### src/rtl/dmem_port_arbiter_pkg.sv
// dmem_port_arbiter_pkg: shared state encoding and port-id helpers for the data memory port arbiter
package dmem_port_arbiter_pkg;
  typedef enum logic [1:0] {
    ST_IDLE     = 2'd0,
    ST_ISSUE    = 2'd1,
    ST_COMPLETE = 2'd2
  } arb_state_e;
  localparam int PID_W = 1;
  typedef logic [PID_W-1:0] pid_t;
  function automatic logic [1:0] pid2oh(input pid_t id);
    return id[0] ? 2'b10 : 2'b01;
  endfunction
endpackage

### src/rtl/dmem_port_arbiter_if.sv
// dmem_port_if: one requester's valid/ready request channel plus its one-cycle response pulse
interface dmem_port_if #(
  parameter int AW = 16,
  parameter int DW = 16
) ();
  logic          req_valid;
  logic          req_ready;
  logic          req_we;
  logic [AW-1:0] req_addr;
  logic [DW-1:0] req_wdata;
  logic          rsp_valid;
  logic [DW-1:0] rsp_rdata;
  modport master (
    output req_valid, req_we, req_addr, req_wdata,
    input  req_ready, rsp_valid, rsp_rdata
  );
  modport slave (
    input  req_valid, req_we, req_addr, req_wdata,
    output req_ready, rsp_valid, rsp_rdata
  );
endinterface

### src/rtl/dmem_port_arbiter_rr_arb2.sv
// rr_arb2: two-way arbiter with a 1-bit priority pointer, fixed-priority option, one-hot grant
module rr_arb2 #(
  parameter int FIXED_PRIO = 0
) (
  input  logic       clk,
  input  logic       rst,
  input  logic       en_i,
  input  logic [1:0] req_i,
  output logic [1:0] gnt_o
);
  logic ptr_q, ptr_d;
  logic pick1;
  always_comb begin
    pick1 = req_i[1] && (!req_i[0] || (FIXED_PRIO == 0 && ptr_q));
    gnt_o = en_i ? {pick1, req_i[0] && !pick1} : 2'b00;
    ptr_d = gnt_o[0] ? 1'b1 : gnt_o[1] ? 1'b0 : ptr_q;
  end
  always_ff @(posedge clk) begin
    if (rst) ptr_q <= 1'b0;
    else     ptr_q <= ptr_d;
  end
endmodule

### src/rtl/dmem_port_arbiter.sv
// dmem_port_arbiter: shares the registered-address data memory between the LSU (p0) and the debug/DMA loader (p1)
module dmem_port_arbiter
  import dmem_port_arbiter_pkg::*;
#(
  parameter int AW         = 16,
  parameter int DW         = 16,
  parameter int FIXED_PRIO = 0
) (
  input  logic          clk,
  input  logic          rst,
  dmem_port_if.slave    p0,
  dmem_port_if.slave    p1,
  output logic [AW-1:0] mem_addr_o,
  output logic          mem_read_en_o,
  output logic          mem_write_en_o,
  output logic [DW-1:0] mem_wdata_o,
  input  logic [DW-1:0] mem_rdata_i
);
  arb_state_e    st_q, st_d;
  logic [1:0]    gnt;
  logic          acc, acc_en, done;
  logic          we_q, we_d;
  logic [AW-1:0] addr_q, addr_d;
  logic [DW-1:0] wdata_q, wdata_d;
  pid_t          id_q, id_d;
  logic [1:0]    rsp_v_q, rsp_v_d;
  logic [DW-1:0] rdata0_q, rdata0_d, rdata1_q, rdata1_d;

  assign acc_en = !rst && st_q != ST_ISSUE;
  assign acc    = |gnt;
  assign done   = st_q == ST_COMPLETE;

  rr_arb2 #(.FIXED_PRIO(FIXED_PRIO)) u_arb (
    .clk   (clk),
    .rst   (rst),
    .en_i  (acc_en),
    .req_i ({p1.req_valid, p0.req_valid}),
    .gnt_o (gnt)
  );

  assign p0.req_ready = gnt[0];
  assign p1.req_ready = gnt[1];
  assign p0.rsp_valid = rsp_v_q[0];
  assign p1.rsp_valid = rsp_v_q[1];
  assign p0.rsp_rdata = rdata0_q;
  assign p1.rsp_rdata = rdata1_q;

  always_ff @(posedge clk) begin
    if (rst) st_q <= ST_IDLE;
    else     st_q <= st_d;
  end

  always_comb begin
    st_d = acc ? ST_ISSUE : st_q == ST_ISSUE ? ST_COMPLETE : ST_IDLE;
  end

  // The write strobe is gated by rst so a write caught by reset in COMPLETE never commits.
  always_comb begin
    mem_addr_o     = addr_q;
    mem_wdata_o    = wdata_q;
    mem_read_en_o  = done && !we_q;
    mem_write_en_o = done && we_q && !rst;
  end

  always_comb begin
    id_d     = acc ? pid_t'(gnt[1]) : id_q;
    we_d     = acc ? (gnt[1] ? p1.req_we : p0.req_we) : we_q;
    addr_d   = acc ? (gnt[1] ? p1.req_addr : p0.req_addr) : addr_q;
    wdata_d  = acc ? (gnt[1] ? p1.req_wdata : p0.req_wdata) : wdata_q;
    rsp_v_d  = done ? pid2oh(id_q) : 2'b00;
    rdata0_d = (done && !we_q && id_q == pid_t'(0)) ? mem_rdata_i : rdata0_q;
    rdata1_d = (done && !we_q && id_q == pid_t'(1)) ? mem_rdata_i : rdata1_q;
  end

  always_ff @(posedge clk) begin
    if (rst) begin
      id_q     <= '0;
      we_q     <= 1'b0;
      addr_q   <= '0;
      wdata_q  <= '0;
      rsp_v_q  <= 2'b00;
      rdata0_q <= '0;
      rdata1_q <= '0;
    end else begin
      id_q     <= id_d;
      we_q     <= we_d;
      addr_q   <= addr_d;
      wdata_q  <= wdata_d;
      rsp_v_q  <= rsp_v_d;
      rdata0_q <= rdata0_d;
      rdata1_q <= rdata1_d;
    end
  end
endmodule

### src/flat_wrapper.sv
// flat-port wrapper written by rule: the top's interface ports become plain ports
module dmem_port_arbiter_flat import dmem_port_arbiter_pkg::*;
#(
  parameter int AW         = 16,
  parameter int DW         = 16,
  parameter int FIXED_PRIO = 0
)
  (clk, rst, mem_addr_o, mem_read_en_o, mem_write_en_o, mem_wdata_o, mem_rdata_i, p0_req_valid, p0_req_we, p0_req_addr, p0_req_wdata, p0_req_ready, p0_rsp_valid, p0_rsp_rdata, p1_req_valid, p1_req_we, p1_req_addr, p1_req_wdata, p1_req_ready, p1_rsp_valid, p1_rsp_rdata);
  dmem_port_if #(.AW(AW), .DW(DW)) p0_i ();
  dmem_port_if #(.AW(AW), .DW(DW)) p1_i ();
  input  logic clk;
  input  logic rst;
  output logic [AW-1:0] mem_addr_o;
  output logic mem_read_en_o;
  output logic mem_write_en_o;
  output logic [DW-1:0] mem_wdata_o;
  input  logic [DW-1:0] mem_rdata_i;
  input wire logic [$bits(p0_i.req_valid)-1:0] p0_req_valid;
  input wire logic [$bits(p0_i.req_we)-1:0] p0_req_we;
  input wire logic [$bits(p0_i.req_addr)-1:0] p0_req_addr;
  input wire logic [$bits(p0_i.req_wdata)-1:0] p0_req_wdata;
  output wire logic [$bits(p0_i.req_ready)-1:0] p0_req_ready;
  output wire logic [$bits(p0_i.rsp_valid)-1:0] p0_rsp_valid;
  output wire logic [$bits(p0_i.rsp_rdata)-1:0] p0_rsp_rdata;
  input wire logic [$bits(p1_i.req_valid)-1:0] p1_req_valid;
  input wire logic [$bits(p1_i.req_we)-1:0] p1_req_we;
  input wire logic [$bits(p1_i.req_addr)-1:0] p1_req_addr;
  input wire logic [$bits(p1_i.req_wdata)-1:0] p1_req_wdata;
  output wire logic [$bits(p1_i.req_ready)-1:0] p1_req_ready;
  output wire logic [$bits(p1_i.rsp_valid)-1:0] p1_rsp_valid;
  output wire logic [$bits(p1_i.rsp_rdata)-1:0] p1_rsp_rdata;
  assign p0_i.req_valid = p0_req_valid;
  assign p0_i.req_we = p0_req_we;
  assign p0_i.req_addr = p0_req_addr;
  assign p0_i.req_wdata = p0_req_wdata;
  assign p0_req_ready = p0_i.req_ready;
  assign p0_rsp_valid = p0_i.rsp_valid;
  assign p0_rsp_rdata = p0_i.rsp_rdata;
  assign p1_i.req_valid = p1_req_valid;
  assign p1_i.req_we = p1_req_we;
  assign p1_i.req_addr = p1_req_addr;
  assign p1_i.req_wdata = p1_req_wdata;
  assign p1_req_ready = p1_i.req_ready;
  assign p1_rsp_valid = p1_i.rsp_valid;
  assign p1_rsp_rdata = p1_i.rsp_rdata;
  dmem_port_arbiter #(.AW(AW), .DW(DW), .FIXED_PRIO(FIXED_PRIO)) u_core (.clk(clk), .rst(rst), .p0(p0_i), .p1(p1_i), .mem_addr_o(mem_addr_o), .mem_read_en_o(mem_read_en_o), .mem_write_en_o(mem_write_en_o), .mem_wdata_o(mem_wdata_o), .mem_rdata_i(mem_rdata_i));
endmodule
### config.mk
export PLATFORM = ihp-sg13g2
export DESIGN_NAME = dmem_port_arbiter_flat
export DESIGN_NICKNAME = d
export VERILOG_FILES = /design/src/rtl/dmem_port_arbiter_pkg.sv /design/src/rtl/dmem_port_arbiter_if.sv /design/src/rtl/dmem_port_arbiter_rr_arb2.sv /design/src/rtl/dmem_port_arbiter.sv /design/src/flat_wrapper.sv
export SDC_FILE = /design/constraint.sdc
export NUM_CORES = 1
export LEC_CHECK = 0
export BUFFER_PORTS_ARGS = -buffer_cell sg13g2_buf_2
export CAP_MARGIN = 10
export CELL_PAD_IN_SITES_DETAIL_PLACEMENT = 1
export CELL_PAD_IN_SITES_GLOBAL_PLACEMENT = 1
export CORE_UTILIZATION = 43
export CTS_BUF_LIST = sg13g2_buf_4 sg13g2_buf_8 sg13g2_buf_16
export CTS_CLUSTER_DIAMETER = 60
export DETAILED_ROUTE_END_ITERATION = 16
export MAX_ROUTING_LAYER = Metal4
export PLACE_DENSITY_LB_ADDON = 0.1
export SYNTH_ARGS = -nofsm -noshare
export SYNTH_HDL_FRONTEND = slang
export SYNTH_SLANG_ARGS = --single-unit
### constraint.sdc
create_clock -name clk -period 1.7 [get_ports clk]
set_input_delay 0.17 -clock clk [delete_from_list [all_inputs] [get_ports clk]]
set_output_delay 0.17 -clock clk [all_outputs]
set_load 0.01 [all_outputs]
# Yosys cells after proc, flatten, opt, wreduce, memory -nomap -nowiden
# Cells that the tools add are included.
[totals]
in_bits = 86
reg_bits = 71
out_inout_bits = 70
word_cells = 41
[classes]
reduce_logical = 17
mux = 9
bitwise = 2
n_eq_ne = 3
[ops]
columns = ["op", "count"]
rows = [
  ["two-way mux 16 bit", 2],
  ["logical AND 1 bit", 8],
  ["two-way mux 2 bit", 3],
  ["zero test 1 bit", 4],
  ["two-way mux 1 bit", 4],
  ["OR reduction 2 bit", 2],
  ["OR reduction 3 bit", 1],
  ["== test 2 x 1 -> 1 bit (second input constant)", 1],
  ["== test 2 bit (second input constant)", 1],
  ["!= test 2 x 1 -> 1 bit (second input constant)", 1],
  ["NOT 1 bit", 2],
  ["nonzero test 2 bit", 1],
  ["logical OR 1 bit", 1],
]

# Longest topological paths before layout
# Gate-level depths: netlist of run 1.
[depth]
word_depth = 8
depth_mapped = 6

# Modules after synthesis
# From an unflattened synthesis of run 1, not the netlist that was laid out.
[hier_totals]
cells_unflattened = 334
hier_area_um2 = 6364.9
[modules_own_cells]
columns = ["module", "cells_per_inst", "area_each_um2", "instances"]
rows = [
  ["dmem_port_arbiter", 323, 6219.8, 1],
  ["rr_arb2", 11, 145.2, 1],
]

# Least setup slack after synthesis of run 1
# Ideal clock, no wire load.
[synth_timing]
path_kind = "reg-to-reg"
start = "register u_core.u_arb.ptr_q"
end = "register u_core.addr_q[0], in the netlist u_core.mem_addr_o[0]"
arrival_time_ps = 762
stages_incl_launch_ff = 7
synth_period_minus_slack_ps = 884
path_slack_ps = 816
n_path_buf = 2
path_cell_list = "dfrbpq_1 > inv_1 > a21oi_1 > buf_4 > buf_8 > mux2_1 > mux2_1"
[synth_via]
elab_chain_len = 6
[synth_rtl]
columns = ["item", "line_no", "rtl"]
rows = [
  ["start: declaration", "dmem_port_arbiter_rr_arb2.sv:11", "logic ptr_q, ptr_d;"],
  ["start signal: assignment", "dmem_port_arbiter_rr_arb2.sv:20", "else ptr_q <= ptr_d;"],
  ["logical OR 1 bit *", "dmem_port_arbiter_rr_arb2.sv:14", "pick1 = req_i[1] && (!req_i[0] || (FIXED_PRIO == 0 && ptr_q));"],
  ["logical AND 1 bit *", "dmem_port_arbiter_rr_arb2.sv:14", ""],
  ["zero test 1 bit", "dmem_port_arbiter_rr_arb2.sv:15", "gnt_o = en_i ? {pick1, req_i[0] && !pick1} : 2'b00;"],
  ["logical AND 1 bit", "dmem_port_arbiter_rr_arb2.sv:15", ""],
  ["two-way mux 2 bit *", "dmem_port_arbiter_rr_arb2.sv:15", ""],
  ["OR reduction 2 bit", "dmem_port_arbiter.sv:30", "assign acc = |gnt;"],
  ["end signal: assignment", "dmem_port_arbiter.sv:87", "addr_q <= addr_d;"],
  ["end: declaration", "dmem_port_arbiter.sv:23", "logic [AW-1:0] addr_q, addr_d;"],
]
# Mark *: on every way between the ends. The rest lies on a longest branch, timed or not.
# A chain may end at the register's enable or synchronous reset.

# Worst setup path in the final report of run 1
# Same ends and word-level chain as after synthesis.

==> results by group, run 1 <==
Floorplan
  • I/O pins: 156
  • Initial Utilization: 43.8%
  • Die height: 158 um
  • Core ar.: 14800 sq um
  • Number of well taps: 0
  • Rows: 32
  • Die ar.: 24900 sq um
  • Die width: 158 um

Critical path
  • Critical path peak fanout: 7
  • Startpoint Class: flip-flop
  • Worst r2r src: u_core.u_arb.ptr_q
  • Crit path capture: u_core.mem_addr_o[0]
  • Crit end category: flip-flop
  • Flop2flop setup slack: 180 ps
  • R2r endpoint: u_core.mem_addr_o[0]
  • Worst EP arrival: 1840 ps
  • Crit path from: u_core.u_arb.ptr_q
  • Critical path type: flip-flop to flip-flop
  • Register-to-Register Path Depth: 7
  • WP data required: 2030 ps

Routing
  • Routed wl Metal3: 7040 um
  • Via Count: 3275
  • DR vias/cell: 5.06
  • First-pass iteration count of the detailed router: 4
  • WL per Instance: 28.8 um
  • Antenna Nets Post-Route: 0
  • Metal2 WL: 11300 um
  • # DRC: 0
  • Metal4 WL: 283 um
  • Iteration-0 DRC Markers: 106
  • Post-Route WL: 18700 um

Placed design
  • Port Buffers: 155
  • DP HPWL: 11800 um
  • Final Wtd Congestion: 0.688
  • Area after DPL: 8380 sq um
  • Place WS: 476 ps

Timing
  • Pins over their fanout limit: 1
  • # setup viols final: 0
  • Worst slew pin tran: 349 ps
  • RSZ-0062 raised after global routing: no
  • Max Slew Vio Count: 0
  • Hold Vio Cnt, Final: 0
  • Fmax: 659 MHz
  • Fin crit period: 1520 ps
  • Final period util: 89.2%
  • Worst setup margin: 184 ps
  • Skew final: 13.0 ps
  • Max-slew headroom: 86.1%
  • Setup Total Neg Slack: 0 ps

Outcome
  • Run status: complete, but fails checks
  • Violated checks: max-fanout violations

Layout
  • Share of layout cells above drive strength 1: 34.2%
  • Layout area overhead: 58.2%
  • Antenna cell count: 0
  • Fin area: 10300 sq um
  • Total Nets Final: 726

Synthesis
  • Synth top area share: 53.6%
  • Synth top cells by count: dfrbpq_1, mux2_1, nand2_1, nor2b_1
  • Syn Area/Cell: 20.4 sq um
  • Yosys warning count: 1
  • Prevailing post-synth register cell: dfrbpq_1
  • Post-synth top area cell: dfrbpq_1
  • Count of cell types in the netlist: 24
  • Syn Inst Count: 318
  • Syn Std Cell Area: 6490 sq um
  • Synthesis-stage register bit count: 71
  • Most frequent cell after synthesis: dfrbpq_1
  • Synth top area cells: dfrbpq_1, mux2_1, nand2_1
  • Sequential area share after synthesis: 53.6%

Clock network
  • Num CTS Buffers: 17
  • Num Clock Sinks: 71
  • Root Driver: buf_4
  • Clk slew on worst S/H paths: 40 ps
  • CTS tree: done
  • H-tree levels: 4
  • Setup Buffers After CTS: 0
  • Clk buf depth: 2
  • Worst-Skew Late Latency: 460 ps

GRT
  • Initial antenna violation count: 0
  • First-pass GRT wire length: 28300 um
  • Tot GR Track Use: 14.4%
  • Global route total overflow: 0
  • Largest net degree at the start of global routing: 17
  • Vias in the first global route: 3717

Job
  • Total of max-cap violations: 0

Power
  • VDD IR max: 6.14 mV
  • Leakage Power: 0.304 uW
  • Power Dens Cells: 497 nW/um^2

Hold path
  • Hold crit path type: input pin to flip-flop
## per-stage QoR
stage / total power (uW) / utilization, % / hold WS, ps / std cells
floorplan: 2740 / - / 269 / 388
global placement: 2920 / 56.6 / 287 / 554
detailed placement: 2930 / 56.6 / 288 / 554
CTS: 5090 / 69.2 / 1.02 / 646
global route: 5270 / 69.3 / 9.25 / 647
finish: 5100 / 69.3 / 8.60 / 647
## where the power goes
group	internal [uW]	switching [uW]
clock network	1450	596
logic	372	246
registers	2390	40.8
## final cells by class
class                      instances  area [sq um]
timing repair buffer             255          2790
clock inverter                     9          49.0
sequential                        71          3480
inverter                           5          27.2
fill                             914          4540
clock buffer                      17           740
multi-input combinational        219          2670
tie                               71           515
## cells by family after synthesis
family	synth area share, %
AOI/OAI and AO/OA	6.88
DFF	53.6
buffers and inverters	5.28
other	0.112
muxes	18.2
and+or+nand+nor	16.0
## how the worst min path moves through the flow
stage | start | to | slack [ps] | depth (start not counted)
floorplan | mem_rdata_i[10] | u_core.p0.rsp_rdata[10] | 270 | 2
global placement | u_core.p0.rsp_rdata[0] | u_core.p0.rsp_rdata[0] | 290 | 2
detailed placement | u_core.p0.rsp_rdata[0] | u_core.p0.rsp_rdata[0] | 290 | 2
CTS | p1_req_addr[12] | u_core.mem_addr_o[12] | 1 | 3
global route | p1_req_wdata[2] | u_core.mem_wdata_o[2] | 9 | 3
finish | p1_req_addr[12] | u_core.mem_addr_o[12] | 9 | 3
## registers in the layout (all words and copies together), names as in the netlist
name	count
u_core.mem_addr_o	16
u_core.mem_wdata_o	16
u_core.we_q	1
u_core.rsp_v_q	2
u_core.id_q	1
u_core.u_arb.ptr_q	1
u_core.st_q	2
u_core.p0.rsp_rdata	16
u_core.p1.rsp_rdata	16
## per-layer routing
layer   share of wire (%)  track usage (%)  vias to the layer above
Metal1                  -                -                     1702
Metal2                 61             29.4                     1540
Metal3                 38             13.9                       33
Metal4                1.5           0.0920                        0
Metal5                  0                -                        -
## cell usage in the layout (no fill, tap or decap), drive strengths merged, types with 2 or more instances in the layout
cell type and count:
buf 205, dfrbpq 71, tiehi 71, dlygate4sd3 67, mux2 65, nand2 65, nor2b 34, a21oi 33
inv 14, nor3 7, nor2 6, nand3 2, nand2b 2
## worst max-delay path, cell delays in order (launching register included)
cell and delay [ps]:
dfrbpq_1 170, inv_1 70, a21oi_2 160, buf_8 130, buf_1 140, mux2_1 190
dlygate4sd3_1 380, mux2_1 130
## timing repair
item / CTS / global route
hold endpoints to repair: 58 / 1
hold buffers: 66 / 1
setup endpoints to repair: 0 / 3
resized for setup: 0 / 1
(Power assumes the default switching activity.)
==> inputs of run 2 (changes only) <==
- CORE_UTILIZATION: 43 -> 36
- clock period: 1.7 -> 1.33 ns (I/O delays scaled with it)
==> run 2 against run 1 <==
  * The flow still finishes with violations (max-fanout violations)
  * Combinational power up 29%
  * Via count down 2.7%
  * Core utilization is 9.0 points lower
  * Clock power increased by 27%
  * Sequential share of layout area decreased by 1.3 points
  * Critical path type is now flip-flop to output pin
==> results by group, run 2 (synthesis results as in run 1) <==
Layout
  • Commonest cells after routing, fill and taps aside: buf_2, dlygate4sd3_1, dfrbpq_1, tiehi, mux2_1
  • Fillers: 1160 (+27%)
  • Layout area overhead: 64.7%
  • Share of layout cells above drive strength 1: 33.6% (-0.53 points)
  • Antenna cell count: 0 (unchanged)
  • Layout Cells excl Fill: 678 (+4.8%)
  • Total Nets Final: 757 (+4.3%)
  • Most common cell after layout, fill and taps aside: buf_2

Routing
  • DR vias/cell: 4.70 (-7.1%)
  • Iteration-0 DRC Markers: 118 (+11%)
  • First-pass iteration count of the detailed router: 4 (unchanged)
  • Post-Route WL: 17500 um (-6.1%)
  • Via Count: 3187 (-2.7%)
  • WL per Instance: 25.8 um (-10%)
  • Antenna Nets Post-Route: 0 (unchanged)
  • # DRC: 0 (unchanged)

Floorplan
  • Number of well taps: 0 (unchanged)
  • I/O pins: 156 (unchanged)
  • Core ar.: 17700 sq um (+20%)
  • Rows: 35 (+9.4%)
  • Initial Utilization: 36.6% (-7.2 points)
  • Die width: 169 um (+7.2%)
  • Die height: 169 um (+7.2%)
  • Die ar.: 28700 sq um (+15%)

Timing
  • Skew final: 20.7 ps (+7.68 ps)
  • Pins over their fanout limit: 1 (unchanged)
  • Setup Total Neg Slack: 0 ps (unchanged)
  • RSZ-0062 raised after global routing: no
  • Max-slew headroom: 86.7% (+0.65 points)
  • Hold Vio Cnt, Final: 0 (unchanged)
  • Final period util: 93.9%
  • # setup viols final: 0 (unchanged)
  • Fin crit period: 1250 ps
  • Fmax: 801 MHz
  • Max Slew Vio Count: 0 (unchanged)
  • Worst slew pin tran: 333 ps (-16.2 ps)

Clock network
  • Clk buf depth: 2 (unchanged)
  • Root Driver: buf_4
  • CTS tree: done
  • Worst-Skew Late Latency: 470 ps (about the same)
  • Clk slew on worst S/H paths: 40 ps (about the same)
  • H-tree levels: 4 (unchanged)
  • Num CTS Buffers: 17 (unchanged)
  • Num Clock Sinks: 71 (unchanged)

GRT
  • Global route total overflow: 0 (unchanged)
  • First-pass GRT wire length: 26900 um (-4.9%)
  • Initial antenna violation count: 0 (unchanged)
  • Vias in the first global route: 3814 (+2.6%)
  • Tot GR Track Use: 11.8% (-2.6 points)
  • Largest net degree at the start of global routing: 17 (unchanged)

Outcome
  • Run status: complete, but fails checks
  • Violated checks: max-fanout violations

Critical path
  • Critical path type: flip-flop to output pin
  • Critical path cell sequence: inv_2 -> a21oi_2 -> buf_8 -> buf_16 -> and2_1 -> buf_2
  • Crit path largest cell delay: 190 ps (-190 ps)
  • WP data required: 1200 ps (-830 ps)
  • Slowest CP cell: dfrbpq_1
  • Critical path peak fanout: 3 (-4)
  • Crit end category: output pin
  • Worst EP arrival: 1120 ps (-720 ps)
  • Startpoint Class: flip-flop

Power
  • Power Dens Cells: 609 nW/um^2 (+22%)
  • Leakage Power: 0.463 uW (+52%)
  • VDD IR max: 9.62 mV (+57%)

Placed design
  • Final Wtd Congestion: 0.690 (+0.25%)
  • Cells after DPL: 557 (+0.54%)
  • Port Buffers: 155 (unchanged)
  • DP HPWL: 12200 um (+3.6%)

Job
  • Total of max-cap violations: 0 (unchanged)

Hold path
  • Hold crit path type: input pin to flip-flop
-- run 2: cell types whose count changed in the layout (fill, tap and decap cells not counted), moves of 2 or more --
cell	previous run	this run
buf_2	156	161
dlygate4sd3_1	67	83
buf_1	28	39
buf_4	3	1
-- run 2: worst paths after layout --
kind                                             start                endpoint  slack (ps)  cells past startpoint
worst max register to register      u_core.u_arb.ptr_q   u_core.mem_wdata_o[5]         100                      7
worst min register to register  u_core.p0.rsp_rdata[4]  u_core.p0.rsp_rdata[4]         300                      2
worst min-delay path                         p1_req_we             u_core.we_q          20                      3
worst max-delay path                u_core.u_arb.ptr_q            p1_req_ready          80                      6
-- run 2: metrics by stage --
| stage | power (uW) | cell area, sq um | util, % | setup WS [ps] | hold WS (ps) |
|---|---|---|---|---|---|
| after floorplan | 3500 | 7000 | - | 446 | 232 |
| after global placement | 3740 | 8390 | 47.4 | 199 | 286 |
| after detailed placement | 3750 | 8390 | 47.4 | 171 | 293 |
| after CTS | 6560 | 10700 | 60.5 | -4.12 | 3.26 |
| after global routing | 6740 | 10700 | 60.3 | 0.833 | 24.8 |
| final | 6500 | 10700 | 60.3 | 81.4 | 21.8 |
-- run 2: where the power goes --
part | switching [uW] | internal, uW
clock network | 743 | 1860
logic | 306 | 491
registers | 46.7 | 3060
-- run 2: critical path: cells and delay by family, from the launching register on --
kind | cells | cell delay [ps]
AND/OR/NAND/NOR | 1 | 90
buffers and inverters | 4 | 300
flip-flops | 1 | 190
AO/OA/AOI/OAI | 1 | 90
-- run 2: what timing repair did --
item                                    4_1_cts  5_1_grt
gates resized for setup                       7        3
pin swaps                                     1        3
setup buffers                                16        1
endpoints found under the hold margin        66        0
endpoints found under the setup margin        2        4
hold buffers                                 83        0
-- run 2: area by class of cell --
| cell class | count | area (sq um) | share of cell area (%) |
|---|---|---|---|
| multi-input combinational | 219 | 2690 | 25.1 |
| timing repair buffer | 286 | 3190 | 29.9 |
| clock buffer | 17 | 740 | 6.93 |
| clock inverter | 9 | 49.0 | 0.458 |
| tie | 71 | 515 | 4.82 |
| sequential | 71 | 3480 | 32.5 |
| inverter | 5 | 29.0 | 0.272 |
-- run 2: layer usage --
metal	wire length [um]	vias to the layer above	global-route usage [%]
Metal1	-	1773	-
Metal2	10500	1390	23.0
Metal3	6950	24	12.3
Metal4	117	0	0.0478
Metal5	0	-	-
==> inputs of run 3 (changes only) <==
--- a/config.mk
+++ b/config.mk
@@ -10,5 +10,5 @@
 export CELL_PAD_IN_SITES_DETAIL_PLACEMENT = 1
 export CELL_PAD_IN_SITES_GLOBAL_PLACEMENT = 1
-export CORE_UTILIZATION = 36
+export CORE_UTILIZATION = 24
 export CTS_BUF_LIST = sg13g2_buf_4 sg13g2_buf_8 sg13g2_buf_16
 export CTS_CLUSTER_DIAMETER = 60
==> constraint.sdc (replaced) <==
create_clock -name clk -period 1.33 [get_ports clk]
set_input_delay 0.266 -clock clk [delete_from_list [all_inputs] [get_ports clk]]
set_output_delay 0.266 -clock clk [all_outputs]
set_load 0.05 [all_outputs]
==> run 3 against run 2 <==
  * The run still ends with max-fanout violations unresolved
  * Hold slack improved by 120 ps
  * Maximum frequency rose by 1.5%
  * Clock skew fell by 16 ps
  * Critical path type unchanged
  * Highest routed layer unchanged
  * Non-clock buffer count fell by 95
  * Global-route usage fell by 4.3 points
  * Via count fell by 12%
  * Core utilization fell by 25 points
  * Sequential cell count did not move
  * Sequential power barely moved
  * Wire length fell by 10%
  * Clock-buffer cell count did not move
==> results by group, run 3 (synthesis results as in run 1) <==
Outcome
  • Run status: complete, but fails checks
  • Violated checks: max-fanout violations

Critical path
  • Critical path peak fanout: 6 (+3)
  • Critical path type: flip-flop to output pin
  • Critical path cell sequence: nand2b_2 -> nor3_1 -> buf_2
  • Buffers & Inverters on Critical Path: 1 (-3)
  • Worst EP arrival: 960 ps (-160 ps)
  • WP data required: 1060 ps (-140 ps)
  • Crit path largest cell delay: 190 ps (about the same)
  • Startpoint Class: flip-flop
  • Slowest CP cell: dfrbpq_1
  • Crit end category: output pin
  • CP delay by family, top: simple AND/OR/NAND/NOR gates

Floorplan
  • Die width: 199 um (+18%)
  • Initial Utilization: 24.3% (-12 points)
  • Die ar.: 39800 sq um (+39%)
  • Number of well taps: 0 (unchanged)
  • I/O pins: 156 (unchanged)
  • Rows: 43 (+23%)
  • Die height: 199 um (+18%)
  • Core ar.: 26700 sq um (+51%)

Placed design
  • Area after DPL: 8500 sq um (+1.3%)
  • DP HPWL: 12900 um (+5.6%)
  • Final Wtd Congestion: 0.708 (+2.6%)
  • Place WS: 72.9 ps (-97.9 ps)
  • Port Buffers: 155 (unchanged)

GRT
  • Tot GR Track Use: 7.52% (-4.3 points)
  • Initial antenna violation count: 0 (unchanged)
  • Largest net degree at the start of global routing: 17 (unchanged)
  • Vias in the first global route: 3355 (-12%)
  • First-pass GRT wire length: 23400 um (-13%)
  • Global route total overflow: 0 (unchanged)

Power
  • Logic pwr share: 12.7% (+0.5 points)
  • Power share of the clock group: 39.7% (-0.3 points)
  • Leakage Power: 1.10 uW (+140%)
  • Power Total: 6540 uW (+0.48%)
  • Psw: 1280 uW (+17%)
  • VDD IR max: 7.52 mV (-22%)
  • Power Dens Cells: 701 nW/um^2 (+15%)
  • Seq pwr share: 47.6% (-0.2 points)
  • Sw Ratio: 19.6% (+2.7 points)
  • Internal power: 5260 uW (-2.8%)

Timing
  • Worst setup margin: 100 ps (+18.8 ps)
  • Fmax: 813 MHz (+1.5%)
  • RSZ-0062 raised after global routing: no
  • # setup viols final: 0 (unchanged)
  • Pins over their fanout limit: 1 (unchanged)
  • Fin crit period: 1230 ps (-18.8 ps)
  • Hold Vio Cnt, Final: 0 (unchanged)
  • Setup Total Neg Slack: 0 ps (unchanged)
  • Final period util: 92.5% (-1.4 points)
  • Max-slew headroom: 87.1% (+0.41 points)
  • Skew final: 4.37 ps (-16.3 ps)
  • Max Slew Vio Count: 0 (unchanged)
  • Worst slew pin tran: 323 ps (-10.2 ps)

Clock network
  • H-tree levels: 4 (unchanged)
  • Num CTS Buffers: 17 (unchanged)
  • Worst-Skew Late Latency: 300 ps (-170 ps)
  • Root Driver: buf_8
  • Post-CTS Hold Buffers: 0 (-100%)
  • Num Clock Sinks: 71 (unchanged)
  • Clk slew on worst S/H paths: 30 ps (about the same)
  • CTS tree: done
  • Clk buf depth: 2 (unchanged)

Layout
  • Antenna cell count: 0 (unchanged)
  • Commonest cells after routing, fill and taps aside: buf_2, dfrbpq_1, tiehi, mux2_1, nand2_1
  • Register area: 3480 sq um (unchanged)
  • Fin area: 9330 sq um (-13%)
  • Most common cell after layout, fill and taps aside: buf_2
  • Share of layout cells above drive strength 1: 40.3% (+6.7 points)
  • Total Nets Final: 662 (-13%)
  • Area of the multi-input gates: 2680 sq um (-0.27%)
  • Fillers: 1880 (+62%)
  • Layout area overhead: 43.7%

Routing
  • Via Count: 2797 (-12%)
  • First-pass iteration count of the detailed router: 4 (unchanged)
  • Post-Route WL: 15700 um (-10%)
  • Iteration-0 DRC Markers: 65 (-45%)
  • Antenna Nets Post-Route: 0 (unchanged)
  • DR vias/cell: 4.80 (+2.1%)
  • # DRC: 0 (unchanged)
  • WL per Instance: 27.0 um (+4.5%)

Hold path
  • Hold crit path type: input pin to flip-flop

Job
  • Total of max-cap violations: 0 (unchanged)
-- run 3: cell count changes in the layout (fill, tap and decap cells not counted), moves of 2 or more --
cell / change
buf_2: +2
buf_1: -20
buf_8: +8
dlygate4sd3_1: -83
-- run 3: final cells by class --
type                       count  share of cell area (%)
clock inverter                 9                   0.525
clock buffer                  17                    8.03
sequential                    71                    37.3
inverter                       5                   0.311
tie                           71                    5.52
multi-input combinational    219                    28.7
timing repair buffer         191                    19.6
-- run 3: path summary, 6_finish.rpt --
kind / startpoint / endpoint / slack [ps] / depth (start not counted)
hold reg to reg: u_core.p1.rsp_rdata[3] / u_core.p1.rsp_rdata[3] / 300 / 2
setup / recovery: u_core.st_q[0] / mem_write_en_o / 100 / 3
hold / removal: mem_rdata_i[6] / u_core.p0.rsp_rdata[6] / 140 / 3
setup reg to reg: u_core.st_q[0] / u_core.mem_wdata_o[5] / 170 / 5
-- run 3: layer usage --
| layer | wire (um) | global-route usage [%] |
|---|---|---|
| Metal2 | 7990 | 12.4 |
| Metal3 | 7740 | 9.62 |
| Metal4 | 11 | 0 |
| Metal5 | 0 | - |
-- run 3: tightest hold or removal path, cell delays in order --
cell and delay [ps]:
buf_2 70, nand2_2 30, a21oi_2 40
-- run 3: metrics by stage --
stage	instances	utilization, %	hold WS, ps
finish	583	35.0	143
global route	583	35.0	116
CTS	582	34.9	119
detailed placement	556	31.9	292
global placement	556	31.9	289
floorplan	388	-	290
-- run 3: timing repair --
| item | in CTS | in global routing |
|---|---|---|
| setup buffers | 0 | 1 |
| pin swaps | 0 | 2 |
| resized for setup | 2 | 3 |
| setup endpoints to repair | 1 | 1 |
| cloned | 0 | 0 |
-- run 3: power groups by stage --
| stage | combinational (uW) | clock (uW) | sequential (uW) |
|---|---|---|---|
| 2_1_floorplan | 355 | 0 | 3330 |
| 3_3_place_gp | 830 | 0 | 3140 |
| 3_5_place_dp | 832 | 0 | 3140 |
| 4_1_cts | 835 | 2660 | 3120 |
| 5_1_grt | 886 | 2760 | 3130 |
| 6_report | 828 | 2600 | 3110 |
